File: src/rtl/elapsed_up_timer_pkg.sv
// Shared types and constants for the elapsed-time up-counter.
// Digit limits, digit widths and the controller state encoding.
package elapsed_up_timer_pkg;

    localparam int UNIT_MAX = 9;
    localparam int TENS_MAX = 5;
    localparam int UNIT_W   = 4;
    localparam int TENS_W   = 3;

    typedef enum logic [1:0] {
        ST_IDLE,
        ST_RUN,
        ST_PAUSE,
        ST_FULL
    } state_t;

endpackage

File: src/rtl/elapsed_up_timer_if.sv
// Command strobes and MM:SS readout bundle of the elapsed-time counter.
// master drives the commands, slave is the counter itself.
interface elapsed_up_timer_if;
    import elapsed_up_timer_pkg::*;

    logic              tick;
    logic              start;
    logic              stop;
    logic              clear;
    logic [UNIT_W-1:0] sec_units;
    logic [TENS_W-1:0] sec_tens;
    logic [UNIT_W-1:0] min_units;
    logic [TENS_W-1:0] min_tens;
    logic              running;
    logic              minute_pulse;
    logic              full;

    modport master (
        output tick, start, stop, clear,
        input  sec_units, sec_tens, min_units, min_tens,
        input  running, minute_pulse, full
    );

    modport slave (
        input  tick, start, stop, clear,
        output sec_units, sec_tens, min_units, min_tens,
        output running, minute_pulse, full
    );

endinterface

File: src/rtl/elapsed_up_timer_bcd_up_digit.sv
// One BCD up-counting digit: wraps MAX->0 on carry_in, carry_out is
// combinational so a chain of digits ripples within one cycle.
module bcd_up_digit #(
    parameter int MAX   = 9,
    parameter int WIDTH = 4
) (
    input  logic             clock,
    input  logic             reset,
    input  logic             clear,
    input  logic             carry_in,
    output logic [WIDTH-1:0] q,
    output logic             carry_out
);

    logic at_max;

    assign at_max    = (q == WIDTH'(MAX));
    assign carry_out = carry_in && at_max;

    always_ff @(posedge clock or negedge reset) begin
        if (!reset) begin
            q <= '0;
        end else if (clear) begin
            q <= '0;
        end else if (carry_in) begin
            q <= at_max ? '0 : q + WIDTH'(1);
        end
    end

endmodule

File: src/rtl/elapsed_up_timer.sv
// Elapsed MM:SS up-counter. ELAPSED_WRAP_EN makes full scale wrap to
// 00:00 instead of saturating in the FULL state.
module elapsed_up_timer
    import elapsed_up_timer_pkg::*;
#(
    parameter int MIN_TENS_MAX = 5
) (
    input logic                 clock,
    input logic                 reset,
    elapsed_up_timer_if.slave   bus
);

    state_t            state;
    logic [UNIT_W-1:0] su, mu;
    logic [TENS_W-1:0] stn, mt;
    logic              c_su, c_st, c_mu, c_mt;
    logic              cmd_run, at_full, count_en, overflow;
    logic              running_q, full_q, minute_q;

    assign at_full = (su == UNIT_W'(UNIT_MAX)) && (stn == TENS_W'(TENS_MAX))
                  && (mu == UNIT_W'(UNIT_MAX)) && (mt == TENS_W'(MIN_TENS_MAX));

    // clear and stop both swallow a coincident tick
    assign cmd_run  = (state == ST_RUN) && bus.tick && !bus.clear && !bus.stop;
    assign overflow = c_mt || (cmd_run && at_full);

`ifdef ELAPSED_WRAP_EN
    assign count_en = cmd_run;
`else
    assign count_en = cmd_run && !at_full;
`endif

    bcd_up_digit #(.MAX(UNIT_MAX), .WIDTH(UNIT_W)) u_sec_units (
        .clock(clock), .reset(reset), .clear(bus.clear),
        .carry_in(count_en), .q(su), .carry_out(c_su)
    );

    bcd_up_digit #(.MAX(TENS_MAX), .WIDTH(TENS_W)) u_sec_tens (
        .clock(clock), .reset(reset), .clear(bus.clear),
        .carry_in(c_su), .q(stn), .carry_out(c_st)
    );

    bcd_up_digit #(.MAX(UNIT_MAX), .WIDTH(UNIT_W)) u_min_units (
        .clock(clock), .reset(reset), .clear(bus.clear),
        .carry_in(c_st), .q(mu), .carry_out(c_mu)
    );

    bcd_up_digit #(.MAX(MIN_TENS_MAX), .WIDTH(TENS_W)) u_min_tens (
        .clock(clock), .reset(reset), .clear(bus.clear),
        .carry_in(c_mu), .q(mt), .carry_out(c_mt)
    );

    always_ff @(posedge clock or negedge reset) begin
        if (!reset) begin
            state     <= ST_IDLE;
            running_q <= 1'b0;
            full_q    <= 1'b0;
            minute_q  <= 1'b0;
        end else begin
            minute_q <= c_st;
`ifdef ELAPSED_WRAP_EN
            full_q <= 1'b0;
`endif
            if (bus.clear) begin
                state     <= ST_IDLE;
                running_q <= 1'b0;
                full_q    <= 1'b0;
            end else begin
                unique case (state)
                    ST_IDLE, ST_PAUSE: begin
                        if (bus.start && !bus.stop) begin
                            state     <= ST_RUN;
                            running_q <= 1'b1;
                        end
                    end
                    ST_RUN: begin
                        if (bus.stop) begin
                            state     <= ST_PAUSE;
                            running_q <= 1'b0;
                        end else if (overflow) begin
`ifdef ELAPSED_WRAP_EN
                            full_q <= 1'b1;
`else
                            state     <= ST_FULL;
                            running_q <= 1'b0;
                            full_q    <= 1'b1;
`endif
                        end
                    end
                    ST_FULL: begin
                        state <= ST_FULL;
                    end
                    default: begin
                        state <= ST_IDLE;
                    end
                endcase
            end
        end
    end

    assign bus.sec_units    = su;
    assign bus.sec_tens     = stn;
    assign bus.min_units    = mu;
    assign bus.min_tens     = mt;
    assign bus.running      = running_q;
    assign bus.full         = full_q;
    assign bus.minute_pulse = minute_q;

endmodule

File: src/flat_wrapper.sv
// flat-port wrapper written by rule: the top's interface ports become plain ports
module elapsed_up_timer_flat import elapsed_up_timer_pkg::*;
#(
    parameter int MIN_TENS_MAX = 5
)
  (clock, reset, bus_tick, bus_start, bus_stop, bus_clear, bus_sec_units, bus_sec_tens, bus_min_units, bus_min_tens, bus_running, bus_minute_pulse, bus_full);
  elapsed_up_timer_if bus_i ();
  input logic clock;
  input logic reset;
  input wire logic [$bits(bus_i.tick)-1:0] bus_tick;
  input wire logic [$bits(bus_i.start)-1:0] bus_start;
  input wire logic [$bits(bus_i.stop)-1:0] bus_stop;
  input wire logic [$bits(bus_i.clear)-1:0] bus_clear;
  output wire logic [$bits(bus_i.sec_units)-1:0] bus_sec_units;
  output wire logic [$bits(bus_i.sec_tens)-1:0] bus_sec_tens;
  output wire logic [$bits(bus_i.min_units)-1:0] bus_min_units;
  output wire logic [$bits(bus_i.min_tens)-1:0] bus_min_tens;
  output wire logic [$bits(bus_i.running)-1:0] bus_running;
  output wire logic [$bits(bus_i.minute_pulse)-1:0] bus_minute_pulse;
  output wire logic [$bits(bus_i.full)-1:0] bus_full;
  assign bus_i.tick = bus_tick;
  assign bus_i.start = bus_start;
  assign bus_i.stop = bus_stop;
  assign bus_i.clear = bus_clear;
  assign bus_sec_units = bus_i.sec_units;
  assign bus_sec_tens = bus_i.sec_tens;
  assign bus_min_units = bus_i.min_units;
  assign bus_min_tens = bus_i.min_tens;
  assign bus_running = bus_i.running;
  assign bus_minute_pulse = bus_i.minute_pulse;
  assign bus_full = bus_i.full;
  elapsed_up_timer #(.MIN_TENS_MAX(MIN_TENS_MAX)) u_core (.clock(clock), .reset(reset), .bus(bus_i));
endmodule
File: config.mk
export PLATFORM = asap7
export DESIGN_NAME = elapsed_up_timer_flat
export DESIGN_NICKNAME = d
export VERILOG_FILES = /design/src/rtl/elapsed_up_timer_pkg.sv /design/src/rtl/elapsed_up_timer_if.sv /design/src/rtl/elapsed_up_timer_bcd_up_digit.sv /design/src/rtl/elapsed_up_timer.sv /design/src/flat_wrapper.sv
export SDC_FILE = /design/constraint.sdc
export NUM_CORES = 1
export LEC_CHECK = 0
export ABC_CLOCK_PERIOD_IN_PS = 1250
export BUFFER_PORTS_ARGS = -buffer_cell BUFx2_ASAP7_75t_R
export CAP_MARGIN = 5
export CORE_MARGIN = 1.2
export CORE_UTILIZATION = 55
export CORNER = WC
export DETAILED_ROUTE_END_ITERATION = 8
export GPL_TIMING_DRIVEN = 0
export PLACE_DENSITY_LB_ADDON = 0.12
export SYNTH_ARGS = -nofsm -noshare
export SYNTH_HDL_FRONTEND = slang
export SYNTH_SLANG_ARGS = --single-unit
File: constraint.sdc
# times in ps, capacitances in fF
create_clock -name clock -period 1250 [get_ports clock]
set_clock_uncertainty 15 [all_clocks]
set_input_delay 125 -clock clock [delete_from_list [all_inputs] [get_ports clock]]
set_output_delay 125 -clock clock [all_outputs]
set_load 2 [all_outputs]
==> flow_results.xml, run 1 <==
<?xml version="1.0" encoding="UTF-8"?>
<metrics>
  <group name="route">
    <metric name="route.final.wire_length" unit="um">333</metric>
    <metric name="total_iterations_of_the_first_detailed_routing_run" unit="">2</metric>
    <metric name="drt_drc_violations_left" unit="">0</metric>
    <metric name="antenna_left" unit="">0</metric>
    <metric name="drt_wl_cell" unit="um">1.586</metric>
    <metric name="viasPerCell" unit="">6.300</metric>
    <metric name="detailroute.via_count" unit="">1323</metric>
    <metric name="dr.first_iter.drc_count" unit="">20</metric>
  </group>
  <group name="final_layout">
    <metric name="final_common_cell" unit="">BUFx2_ASAP7_75t_R</metric>
    <metric name="fillerInstances" unit="">155</metric>
    <metric name="area_growth_from_synthesis_to_layout" unit="%">22.41</metric>
    <metric name="fin_nets" unit="">177</metric>
    <metric name="drive_gt1_share" unit="%">31.18</metric>
    <metric name="n_antenna_cell" unit="">0</metric>
    <metric name="final_cell_mix" unit="">BUFx2_ASAP7_75t_R (27), INVx1_ASAP7_75t_R (21), DFFASRHQNx1_ASAP7_75t_R (19), TIEHIx1_ASAP7_75t_R (19), AND3x1_ASAP7_75t_R (11)</metric>
  </group>
  <group name="timing">
    <metric name="setup_repair_after_global_routing_missed_its_margin" unit="">no</metric>
    <metric name="tightest_slew" unit="ps">129.0</metric>
    <metric name="finalWorstSetupSlack" unit="ps">780.4</metric>
    <metric name="layout_min_cycle_time" unit="ps">469.6</metric>
    <metric name="drv_slew" unit="">0</metric>
    <metric name="timing_hold_violations_final" unit="">0</metric>
    <metric name="slew_headroom" unit="%">59.67</metric>
    <metric name="fin_tns_setup" unit="ps">0</metric>
    <metric name="clock.fmax" unit="GHz">2.129</metric>
    <metric name="setup_viol_count_final" unit="">0</metric>
    <metric name="final_clock_period_utilization_by_the_worst_path" unit="%">37.57</metric>
    <metric name="worst_hold_slack" unit="ps">46.55</metric>
  </group>
  <group name="critical_path">
    <metric name="rr_endpoint" unit="">u_core.u_min_tens.q[0]$_DFFE_PN0P_</metric>
    <metric name="critPathLaunch" unit="">u_core.u_sec_units.q[2]$_DFFE_PN0P_</metric>
    <metric name="setup.worst_path.end" unit="">u_core.u_min_tens.q[0]$_DFFE_PN0P_</metric>
    <metric name="crit_fanout" unit="">8</metric>
    <metric name="cp_data_required_time" unit="ps">1311</metric>
    <metric name="timing.critical_path.from_type" unit="">flop</metric>
    <metric name="r2r-start" unit="">u_core.u_sec_units.q[2]$_DFFE_PN0P_</metric>
    <metric name="crit_path_end_kind" unit="">flop</metric>
    <metric name="timing.critical_path.arrival" unit="ps">530</metric>
    <metric name="rr_worst_depth" unit="">7</metric>
    <metric name="setup.worst_path.class" unit="">flop to flop</metric>
    <metric name="regToRegSetupSlack" unit="ps">780</metric>
  </group>
  <group name="global_routing">
    <metric name="pin_count_of_the_biggest_net_entering_global_routing" unit="">20</metric>
    <metric name="via_count_of_the_first_global_routing_pass" unit="">1272</metric>
    <metric name="combined_global_route_utilization_of_all_metal_layers" unit="%">6.547</metric>
    <metric name="globalRoute.totalOverflow" unit="">0</metric>
    <metric name="grt_first_pass_wirelength" unit="um">563</metric>
  </group>
  <group name="synth">
    <metric name="synth_comb_area_leader" unit="">simple AND/OR/NAND/NOR gates</metric>
    <metric name="seq_area_frac_synth" unit="%">41.30</metric>
    <metric name="synthSimpleGateAreaFrac" unit="%">24.33</metric>
    <metric name="synthesis.yosys.warnings" unit="">1</metric>
    <metric name="synth_cells" unit="">127</metric>
    <metric name="asyncSetResetFlopFracSynth" unit="%">100.0</metric>
    <metric name="yosys_register_bits" unit="">19</metric>
    <metric name="synth_fa_ha_area_share" unit="%">0</metric>
    <metric name="synthesis.area" unit="um2">17.44</metric>
    <metric name="synth_xor_xnor_area_share" unit="%">0.9197</metric>
    <metric name="dominantRegCellSynth" unit="">DFFASRHQNx1_ASAP7_75t_R</metric>
    <metric name="synth.distinct_cells" unit="">26</metric>
    <metric name="post_synth.cell_area_avg" unit="um2">0.1373</metric>
    <metric name="synth_compound_area_share" unit="%">22.99</metric>
  </group>
  <group name="clock_network">
    <metric name="tritoncts" unit="">done</metric>
    <metric name="cts-resized-gates" unit="">0</metric>
    <metric name="insertion_delay" unit="ps">69</metric>
    <metric name="cts_max_path_buffers" unit="">2</metric>
    <metric name="cts_root_buffer" unit="">BUFx2_ASAP7_75t_R</metric>
    <metric name="post_cts.repair.setup_buffers" unit="">0</metric>
    <metric name="cts.sink_count" unit="">19</metric>
    <metric name="worst_setup_hold_path_clk_slew" unit="ps">53</metric>
    <metric name="htreeDepth" unit="">1</metric>
    <metric name="cts_inserted_buffers" unit="">3</metric>
    <metric name="cts_hold_buffers" unit="">0</metric>
  </group>
  <group name="floorplanning">
    <metric name="start_util" unit="%">58.06</metric>
    <metric name="core_area" unit="um2">30.03</metric>
    <metric name="design.portCount" unit="">23</metric>
    <metric name="rows" unit="">20</metric>
    <metric name="die_h" unit="um">8.030</metric>
    <metric name="die-width" unit="um">8.030</metric>
    <metric name="floorplan.die_area" unit="um2">64.48</metric>
  </group>
  <group name="placement">
    <metric name="total_half_perimeter_wirelength_after_legalization_and_detailed_placement" unit="um">258.4</metric>
    <metric name="globalplace.congestion" unit="">0.4871</metric>
    <metric name="placement.setup.worst_slack" unit="ps">733.1</metric>
    <metric name="portBuffers" unit="">21</metric>
  </group>
  <group name="run">
    <metric name="cap_viol_max_count" unit="">0</metric>
  </group>
  <group name="power">
    <metric name="power_density" unit="mW/mm2">913.4</metric>
    <metric name="power.static_leakage" unit="nW">239.7</metric>
    <metric name="final_total_power" unit="W">0.00001950</metric>
    <metric name="peakVddDrop" unit="V">0.0006936</metric>
  </group>
  <group name="worst_hold_path">
    <metric name="worstHoldPathType" unit="">primary input to flop</metric>
  </group>
  <group name="status">
    <metric name="run_status" unit="">complete, no violations</metric>
  </group>
</metrics>
-- metal layers --
| layer | vias to the layer above | share of wire [%] | GRT usage (%) | wire length, um |
|---|---|---|---|---|
| M3 | 83 | 51 | 13.66 | 170 |
| M6 | 0 | 0 | 0 | 0 |
| M1 | 515 | - | - | - |
| M5 | 0 | 4.8 | 2.857 | 16 |
| M2 | 707 | 35 | 13.67 | 118 |
| M7 | - | 0 | 0 | 0 |
| M4 | 18 | 7.8 | 1.612 | 26 |
-- Yosys cell counts, types with 4 or more instances --
master                   number  area, um2
OR4x1_ASAP7_75t_R             7     0.7144
AND4x1_ASAP7_75t_R            4     0.4082
NOR2x1_ASAP7_75t_R            4     0.3499
BUFx6f_ASAP7_75t_R            4     0.5832
AND3x1_ASAP7_75t_R           11     0.9623
OA21x2_ASAP7_75t_R           10      1.021
INVx1_ASAP7_75t_R            21     0.9185
NAND2x1_ASAP7_75t_R           5     0.4374
DFFASRHQNx1_ASAP7_75t_R      19      7.203
AOI21x1_ASAP7_75t_R           5     0.5832
OR3x1_ASAP7_75t_R             6     0.5249
AO21x1_ASAP7_75t_R            6     0.5249
-- cell families after synthesis --
| kind of cell | Yosys count |
|---|---|
| AOI/OAI and AO/OA | 32 |
| xor gates and xnor gates | 1 |
| buffers and inverters | 29 |
| DFF | 19 |
| other | 1 |
| and+or+nand+nor | 45 |
-- power breakdown --
group          internal [W]  switching, W
Combinational   0.000000741    0.00000140
Sequential       0.00000801   0.000000192
Clock            0.00000455    0.00000436
-- worst min-delay path by stage --
stage,from,endpoint,slack (ps),depth (start not counted)
after floorplan,u_core.bus.running$_DFFE_PN0P_,u_core.bus.running$_DFFE_PN0P_,75,1
after global placement,u_core.bus.running$_DFFE_PN0P_,u_core.bus.running$_DFFE_PN0P_,79,1
after detailed placement,u_core.bus.running$_DFFE_PN0P_,u_core.bus.running$_DFFE_PN0P_,87,1
after CTS,bus_clear,u_core.u_min_units.q[1]$_DFFE_PN0P_,46,2
after global routing,bus_clear,u_core.u_min_units.q[1]$_DFFE_PN0P_,43,2
final,bus_clear,u_core.u_min_units.q[1]$_DFFE_PN0P_,47,2
-- worst max-delay path, stage by stage, from the launching register on --
cell and delay, ps:
DFFASRHQNx1_ASAP7_75t_R 120, INVx1_ASAP7_75t_R 40, OR4x1_ASAP7_75t_R 74, OR2x2_ASAP7_75t_R 46
BUFx6f_ASAP7_75t_R 31, OR5x1_ASAP7_75t_R 63, OA211x2_ASAP7_75t_R 58, BUFx6f_ASAP7_75t_R 27
-- through the flow --
| step | cell area (um2) | utilization (%) | instances |
|---|---|---|---|
| floorplan | 18.23 | - | 145 |
| global placement | 20.92 | 69.66 | 206 |
| detailed placement | 20.92 | 69.66 | 206 |
| CTS | 21.35 | 71.07 | 210 |
| global route | 21.35 | 71.07 | 210 |
| finish | 21.35 | 71.07 | 210 |
-- flip-flops by register name (all words and copies together) (netlist names) --
register and count:
u_core.bus.minute_pulse 1, u_core.state 2, u_core.bus.full 1, u_core.u_sec_units.q 4, u_core.u_min_units.q 4, u_core.bus.running 1, u_core.u_sec_tens.q 3, u_core.u_min_tens.q 3
-- final cells by class --
| type | instances | area (um2) | share of cell area [%] |
|---|---|---|---|
| plain buffers | 7 | 0.8019 | 3.757 |
| inverters | 22 | 0.9769 | 4.577 |
| repair buffers | 21 | 1.531 | 7.172 |
| tie cells | 19 | 0.8311 | 3.893 |
| clock buffers | 4 | 0.4228 | 1.981 |
| multi-input cells | 78 | 8.413 | 39.41 |
| well taps | 40 | 1.166 | 5.464 |
| flip-flops and latches | 19 | 7.203 | 33.74 |
Note: power is estimated with default switching activity, not from simulation.
==> run 2: changes to the inputs <==
Settings changed: ABC_CLOCK_PERIOD_IN_PS 1250 to 440.
Clock period 1250 ps to 440 ps, I/O delays scaled along.
==> run 2 against run 1 <==
  * The run now ends with setup timing unresolved
  * Total power grew to 2.9 times the previous value
  * Largest power group unchanged
  * Clock-buffer cell count unchanged
  * Sequential power rose to 2.8 times the previous value
  * Worst setup slack worse by 780 ps
==> flow_results.xml, run 2 (synthesis gave the netlist of run 1 again) <==
<?xml version="1.0" encoding="UTF-8"?>
<metrics>
  <group name="timing">
    <metric name="finalWorstSetupSlack" unit="ps">-1.057</metric>
    <metric name="timing_hold_violations_final" unit="">0</metric>
    <metric name="final_clock_period_utilization_by_the_worst_path" unit="%">100.2</metric>
    <metric name="setup_repair_after_global_routing_missed_its_margin" unit="">yes</metric>
    <metric name="slew_headroom" unit="%">60.82</metric>
    <metric name="tightest_slew" unit="ps">125.4</metric>
    <metric name="setup_viol_count_final" unit="">2</metric>
    <metric name="fin_tns_setup" unit="ps">-2.014</metric>
    <metric name="clock.fmax" unit="GHz">2.267</metric>
    <metric name="drv_slew" unit="">0</metric>
    <metric name="layout_min_cycle_time" unit="ps">441.1</metric>
  </group>
  <group name="final_layout">
    <metric name="reg.largest.list" unit="">u_core.u_min_units.q: 4 flops, u_core.u_sec_units.q: 4 flops</metric>
    <metric name="final_cell_mix" unit="">BUFx2_ASAP7_75t_R (49), INVx1_ASAP7_75t_R (19), DFFASRHQNx1_ASAP7_75t_R (19), TIEHIx1_ASAP7_75t_R (19), AND3x1_ASAP7_75t_R (11)</metric>
    <metric name="area_of_combinational_cells_with_multiple_inputs" unit="um2">8.558</metric>
    <metric name="final-seq-area" unit="um2">7.203</metric>
    <metric name="fillerInstances" unit="">163</metric>
    <metric name="postLayoutCoreUtil" unit="%">76.50</metric>
    <metric name="fin_nets" unit="">198</metric>
    <metric name="n_antenna_cell" unit="">0</metric>
    <metric name="final_common_cell" unit="">BUFx2_ASAP7_75t_R</metric>
    <metric name="area_growth_from_synthesis_to_layout" unit="%">31.77</metric>
    <metric name="drive_gt1_share" unit="%">40.31</metric>
  </group>
  <group name="clock_network">
    <metric name="worst_setup_hold_path_clk_slew" unit="ps">56</metric>
    <metric name="cts_root_buffer" unit="">BUFx2_ASAP7_75t_R</metric>
    <metric name="cts_max_path_buffers" unit="">2</metric>
    <metric name="cts_inserted_buffers" unit="">3</metric>
    <metric name="cts.sink_count" unit="">19</metric>
    <metric name="insertion_delay" unit="ps">70</metric>
    <metric name="htreeDepth" unit="">1</metric>
    <metric name="tritoncts" unit="">done</metric>
  </group>
  <group name="placement">
    <metric name="portBuffers" unit="">21</metric>
    <metric name="placement.setup.worst_slack" unit="ps">-24.66</metric>
    <metric name="total_half_perimeter_wirelength_after_legalization_and_detailed_placement" unit="um">253.2</metric>
    <metric name="globalplace.congestion" unit="">0.4828</metric>
  </group>
  <group name="route">
    <metric name="drt_wl_cell" unit="um">1.545</metric>
    <metric name="detailroute.via_count" unit="">1430</metric>
    <metric name="wl_m3" unit="um">179</metric>
    <metric name="drt_drc_violations_left" unit="">0</metric>
    <metric name="viasPerCell" unit="">6.190</metric>
    <metric name="route.final.wire_length" unit="um">357</metric>
    <metric name="total_iterations_of_the_first_detailed_routing_run" unit="">2</metric>
    <metric name="antenna_left" unit="">0</metric>
    <metric name="drt-m2-wl" unit="um">131</metric>
    <metric name="dr.first_iter.drc_count" unit="">43</metric>
    <metric name="dr_wl_m4" unit="um">31</metric>
  </group>
  <group name="power">
    <metric name="peakVddDrop" unit="V">0.002048</metric>
    <metric name="power.static_leakage" unit="nW">269.0</metric>
    <metric name="power_density" unit="mW/mm2">2475</metric>
  </group>
  <group name="critical_path">
    <metric name="crit_fanout" unit="">8</metric>
    <metric name="rr_endpoint" unit="">u_core.u_min_tens.q[0]$_DFFE_PN0P_</metric>
    <metric name="cp_data_required_time" unit="ps">503</metric>
    <metric name="timing.critical_path.from_type" unit="">flop</metric>
    <metric name="critPathLaunch" unit="">u_core.state[1]$_DFFE_PN0P_</metric>
    <metric name="crit_path_end_kind" unit="">flop</metric>
    <metric name="rr_worst_depth" unit="">7</metric>
    <metric name="setup.worst_path.end" unit="">u_core.u_min_tens.q[0]$_DFFE_PN0P_</metric>
    <metric name="setup.worst_path.class" unit="">flop to flop</metric>
    <metric name="r2r-start" unit="">u_core.state[1]$_DFFE_PN0P_</metric>
    <metric name="timing.critical_path.arrival" unit="ps">504</metric>
    <metric name="regToRegSetupSlack" unit="ps">-1</metric>
  </group>
  <group name="floorplanning">
    <metric name="start_util" unit="%">58.06</metric>
    <metric name="die-width" unit="um">8.030</metric>
    <metric name="die_h" unit="um">8.030</metric>
    <metric name="floorplan.die_area" unit="um2">64.48</metric>
    <metric name="rows" unit="">20</metric>
    <metric name="design.portCount" unit="">23</metric>
    <metric name="core_area" unit="um2">30.03</metric>
  </group>
  <group name="worst_hold_path">
    <metric name="worstHoldPathType" unit="">primary input to flop</metric>
    <metric name="hp-start" unit="">bus_stop</metric>
  </group>
  <group name="global_routing">
    <metric name="via_count_of_the_first_global_routing_pass" unit="">1343</metric>
    <metric name="pin_count_of_the_biggest_net_entering_global_routing" unit="">20</metric>
    <metric name="combined_global_route_utilization_of_all_metal_layers" unit="%">6.806</metric>
    <metric name="globalRoute.totalOverflow" unit="">0</metric>
    <metric name="grt_first_pass_wirelength" unit="um">597</metric>
  </group>
  <group name="status">
    <metric name="run_status" unit="">complete, but fails checks</metric>
    <metric name="failed_checks" unit="">setup timing</metric>
  </group>
  <group name="run">
    <metric name="cap_viol_max_count" unit="">0</metric>
  </group>
</metrics>
run 2: per-stage QoR:
stage / instance area, um2 / hold WS (ps) / std cells / total power [W]
final: 22.98 / 1.194 / 231 / 0.00005688
after global routing: 22.98 / 0.6801 / 231 / 0.00005863
after CTS: 22.32 / 3.120 / 223 / 0.00005626
after detailed placement: 20.95 / 50.45 / 206 / 0.00003038
after global placement: 20.95 / 50.38 / 206 / 0.00003025
after floorplan: 18.25 / 0.7522 / 145 / 0.00002838
run 2: layout make-up:
type	instances	area share, %
sequential	19	31.35
tap	40	5.076
clock buffer	4	1.840
multi-input combinational	78	37.25
inverter	22	4.378
buffer	6	2.855
tie	19	3.617
timing repair buffer	43	13.64
run 2: repair_timing:
item                                   in CTS  in global routing
cloned                                      0                  0
gates resized for setup                     0                  2
hold buffers                                6                  0
setup endpoints to repair                   3                  3
endpoints found under the hold margin      25                  0
pin swaps                                   0                  3
setup buffers                               7                  9
run 2: layer usage:
layer  GRT usage, %  share of wire [%]
M7                0                  0
M6                0                  0
M5            2.413                3.9
M4            1.612                8.7
M3            13.43                 50
M2            15.68                 37
run 2: power by group:
| group | internal, W | switching [W] | leakage, nW |
|---|---|---|---|
| Clock | 0.0000129 | 0.0000126 | 7.07 |
| Sequential | 0.0000228 | 0.000000318 | 34.7 |
| Combinational | 0.00000329 | 0.00000474 | 227 |
| Total | 0.0000390 | 0.0000176 | 269 |
run 2: how the worst min path moves through the flow:
stage,slack [ps],to,depth (start not counted)
floorplan,0.8,u_core.bus.full$_DFFE_PN0P_,0
global placement,50,u_core.u_min_tens.q[1]$_DFFE_PN0P_,2
detailed placement,50,u_core.u_sec_units.q[3]$_DFFE_PN0P_,2
CTS,3,u_core.state[0]$_DFFE_PN0P_,3
global route,0.7,u_core.state[0]$_DFFE_PN0P_,3
finish,1,u_core.state[0]$_DFFE_PN0P_,3
run 2: worst max-delay path, stage by stage (launching register included):
cell and delay, ps:
DFFASRHQNx1_ASAP7_75t_R 100, INVx1_ASAP7_75t_R 21, OR5x1_ASAP7_75t_R 75, BUFx6f_ASAP7_75t_R 36
OR2x6_ASAP7_75t_R 47, OR5x1_ASAP7_75t_R 66, OA211x2_ASAP7_75t_R 62, BUFx6f_ASAP7_75t_R 27
==> run 3: changes to the inputs <==
==> constraint.sdc (replaced) <==
# times in ps, capacitances in fF
create_clock -name clock -period 440 [get_ports clock]
set_clock_uncertainty 15 [all_clocks]
set_input_delay 132 -clock clock [delete_from_list [all_inputs] [get_ports clock]]
set_output_delay 132 -clock clock [all_outputs]
set_load 2 [all_outputs]
==> run 3 against run 2 <==
  * The flow still finishes with violations (setup timing)
  * Via count is 1.4% lower
  * Critical path depth unchanged
  * Sequential power about the same
  * Die area did not move
  * Core utilization down 1.3 points
  * Design area fell by 1.6%
  * Largest power group unchanged
  * Largest cell class unchanged
  * Sequential share of layout area up 0.53 points
  * Combinational power shrank 7.1%
  * Total power is 1.2% lower
  * Register-to-register slack barely moved
==> flow_results.xml, run 3 (synthesis gave the netlist of run 1 again) <==
<?xml version="1.0" encoding="UTF-8"?>
<metrics>
  <group name="route">
    <metric name="detailroute.via_count" unit="">1410</metric>
    <metric name="viasPerCell" unit="">6.295</metric>
    <metric name="antenna_left" unit="">0</metric>
    <metric name="drt_drc_violations_left" unit="">0</metric>
    <metric name="wl_m3" unit="um">190</metric>
    <metric name="route.final.wire_length" unit="um">363</metric>
    <metric name="dr_wl_m4" unit="um">30</metric>
    <metric name="dr.first_iter.drc_count" unit="">29</metric>
    <metric name="total_iterations_of_the_first_detailed_routing_run" unit="">3</metric>
    <metric name="drt-m2-wl" unit="um">125</metric>
    <metric name="drt_wl_cell" unit="um">1.621</metric>
  </group>
  <group name="clock_network">
    <metric name="cts_root_buffer" unit="">BUFx2_ASAP7_75t_R</metric>
    <metric name="cts.sink_count" unit="">19</metric>
    <metric name="cts_max_path_buffers" unit="">2</metric>
    <metric name="tritoncts" unit="">done</metric>
    <metric name="insertion_delay" unit="ps">69</metric>
    <metric name="htreeDepth" unit="">1</metric>
    <metric name="cts_inserted_buffers" unit="">3</metric>
    <metric name="worst_setup_hold_path_clk_slew" unit="ps">54</metric>
  </group>
  <group name="timing">
    <metric name="final_clock_period_utilization_by_the_worst_path" unit="%">100.1</metric>
    <metric name="tightest_slew" unit="ps">125.4</metric>
    <metric name="setup_repair_after_global_routing_missed_its_margin" unit="">yes</metric>
    <metric name="timing_hold_violations_final" unit="">0</metric>
    <metric name="layout_min_cycle_time" unit="ps">440.4</metric>
    <metric name="drv_slew" unit="">0</metric>
    <metric name="setup_viol_count_final" unit="">1</metric>
    <metric name="slew_headroom" unit="%">60.81</metric>
    <metric name="fin_tns_setup" unit="ps">-0.3813</metric>
    <metric name="clock.fmax" unit="GHz">2.271</metric>
    <metric name="finalWorstSetupSlack" unit="ps">-0.3813</metric>
  </group>
  <group name="worst_hold_path">
    <metric name="worstHoldPathType" unit="">primary input to flop</metric>
  </group>
  <group name="floorplanning">
    <metric name="core_area" unit="um2">30.03</metric>
    <metric name="die-width" unit="um">8.030</metric>
    <metric name="design.portCount" unit="">23</metric>
    <metric name="floorplan.die_area" unit="um2">64.48</metric>
    <metric name="die_h" unit="um">8.030</metric>
    <metric name="start_util" unit="%">58.06</metric>
    <metric name="rows" unit="">20</metric>
  </group>
  <group name="critical_path">
    <metric name="setup.worst_path.end" unit="">u_core.u_min_tens.q[0]$_DFFE_PN0P_</metric>
    <metric name="crit_path_end_kind" unit="">flop</metric>
    <metric name="slowest_library_cell_on_the_worst_path" unit="">DFFASRHQNx1_ASAP7_75t_R</metric>
    <metric name="rr_endpoint" unit="">u_core.u_min_tens.q[0]$_DFFE_PN0P_</metric>
    <metric name="r2r-start" unit="">u_core.state[1]$_DFFE_PN0P_</metric>
    <metric name="timing.critical_path.arrival" unit="ps">500</metric>
    <metric name="crit_path_cell_trace" unit="">INVx1 &gt; OR5x1 &gt; BUFx6f &gt; OR2x6 &gt; OR5x1 &gt; OA211x2 &gt; BUFx6f</metric>
    <metric name="rr_worst_depth" unit="">7</metric>
    <metric name="setup.worst_path.class" unit="">flop to flop</metric>
    <metric name="timing.critical_path.slowest_cell_delay" unit="ps">99</metric>
    <metric name="crit_fanout" unit="">8</metric>
    <metric name="regToRegSetupSlack" unit="ps">-0.4</metric>
    <metric name="cp_data_required_time" unit="ps">500</metric>
    <metric name="critPathLaunch" unit="">u_core.state[1]$_DFFE_PN0P_</metric>
    <metric name="timing.critical_path.from_type" unit="">flop</metric>
  </group>
  <group name="placement">
    <metric name="total_half_perimeter_wirelength_after_legalization_and_detailed_placement" unit="um">262.2</metric>
    <metric name="portBuffers" unit="">21</metric>
    <metric name="globalplace.congestion" unit="">0.4826</metric>
  </group>
  <group name="status">
    <metric name="run_status" unit="">complete, but fails checks</metric>
    <metric name="failed_checks" unit="">setup timing</metric>
  </group>
  <group name="final_layout">
    <metric name="final_common_cell" unit="">BUFx2_ASAP7_75t_R</metric>
    <metric name="postLayoutCoreUtil" unit="%">75.24</metric>
    <metric name="reg.largest.list" unit="">u_core.u_min_units.q: 4 flops, u_core.u_sec_units.q: 4 flops</metric>
    <metric name="fin_nets" unit="">191</metric>
    <metric name="drive_gt1_share" unit="%">37.50</metric>
    <metric name="n_antenna_cell" unit="">0</metric>
    <metric name="area_growth_from_synthesis_to_layout" unit="%">29.60</metric>
    <metric name="fillerInstances" unit="">149</metric>
    <metric name="final_cell_mix" unit="">BUFx2_ASAP7_75t_R (40), INVx1_ASAP7_75t_R (20), DFFASRHQNx1_ASAP7_75t_R (19), TIEHIx1_ASAP7_75t_R (19), AND3x1_ASAP7_75t_R (11)</metric>
  </group>
  <group name="run">
    <metric name="cap_viol_max_count" unit="">0</metric>
  </group>
  <group name="power">
    <metric name="peakVddDrop" unit="V">0.001823</metric>
    <metric name="power.static_leakage" unit="nW">265.4</metric>
    <metric name="power_density" unit="mW/mm2">2487</metric>
  </group>
  <group name="global_routing">
    <metric name="combined_global_route_utilization_of_all_metal_layers" unit="%">6.841</metric>
    <metric name="globalRoute.totalOverflow" unit="">0</metric>
    <metric name="pin_count_of_the_biggest_net_entering_global_routing" unit="">20</metric>
    <metric name="via_count_of_the_first_global_routing_pass" unit="">1311</metric>
    <metric name="grt_first_pass_wirelength" unit="um">588</metric>
  </group>
</metrics>
==> run 3: per-stage QoR <==
step | setup WS [ps] | power [W] | cells | hold slack (ps) | instance area [um2]
finish | -0.3813 | 0.00005621 | 224 | 47.40 | 22.60
global route | -7.114 | 0.00005786 | 224 | 44.47 | 22.60
CTS | -8.353 | 0.00005587 | 217 | 47.01 | 22.00
detailed placement | -86.01 | 0.00003065 | 206 | 80.70 | 21.05
global placement | -86.96 | 0.00003047 | 206 | 79.15 | 21.05
floorplan | -66.33 | 0.00002861 | 145 | 75.34 | 18.36
==> run 3: how the worst min path moves through the flow <==
stage                                               from                                 end  cells past startpoint
after floorplan           u_core.bus.running$_DFFE_PN0P_      u_core.bus.running$_DFFE_PN0P_                      1
after global placement    u_core.bus.running$_DFFE_PN0P_      u_core.bus.running$_DFFE_PN0P_                      1
after detailed placement  u_core.bus.running$_DFFE_PN0P_      u_core.bus.running$_DFFE_PN0P_                      1
after CTS                                      bus_clear  u_core.u_min_tens.q[1]$_DFFE_PN0P_                      2
after global routing                           bus_clear  u_core.u_min_tens.q[1]$_DFFE_PN0P_                      2
final                                          bus_clear  u_core.u_min_tens.q[1]$_DFFE_PN0P_                      2
==> run 3: worst max-delay path: cells and delay by family (launching register included) <==
kind	cells	cell delay (ps)
flip-flops	1	99
AO/OA/AOI/OAI	1	58
AND/OR/NAND/NOR	3	189
buffers and inverters	3	84
==> run 3: per-layer routing <==
layer | up-vias | GRT usage, % | part of all wire [%]
M1 | 543 | - | -
M2 | 752 | 14.30 | 34
M3 | 97 | 14.47 | 52
M4 | 18 | 1.612 | 8.3
M5 | 0 | 2.794 | 4.7
M6 | 0 | 0 | 0
M7 | - | 0 | 0
==> run 3: what timing repair did <==
| item | in CTS | in global routing |
|---|---|---|
| hold buffers | 0 | 0 |
| gates resized for setup | 0 | 2 |
| setup buffers | 7 | 8 |
| pin swaps | 0 | 3 |
| endpoints found under the setup margin | 5 | 4 |
==> run 3: final cells by class <==
| type | instances | area [um2] | area share [%] |
|---|---|---|---|
| flip-flops and latches | 19 | 7.203 | 31.87 |
| clock buffers | 4 | 0.4228 | 1.871 |
| plain buffers | 6 | 0.7727 | 3.419 |
| tie cells | 19 | 0.8311 | 3.677 |
| repair buffers | 36 | 2.654 | 11.74 |
| multi-input cells | 78 | 8.558 | 37.87 |
| inverters | 22 | 0.9914 | 4.387 |
| well taps | 40 | 1.166 | 5.161 |
==> run 3: report_power, final <==
part           leakage, nW  internal [W]  switching [W]
Sequential            34.7     0.0000227    0.000000320
Clock                 7.07     0.0000129      0.0000125
Combinational          224    0.00000294     0.00000451
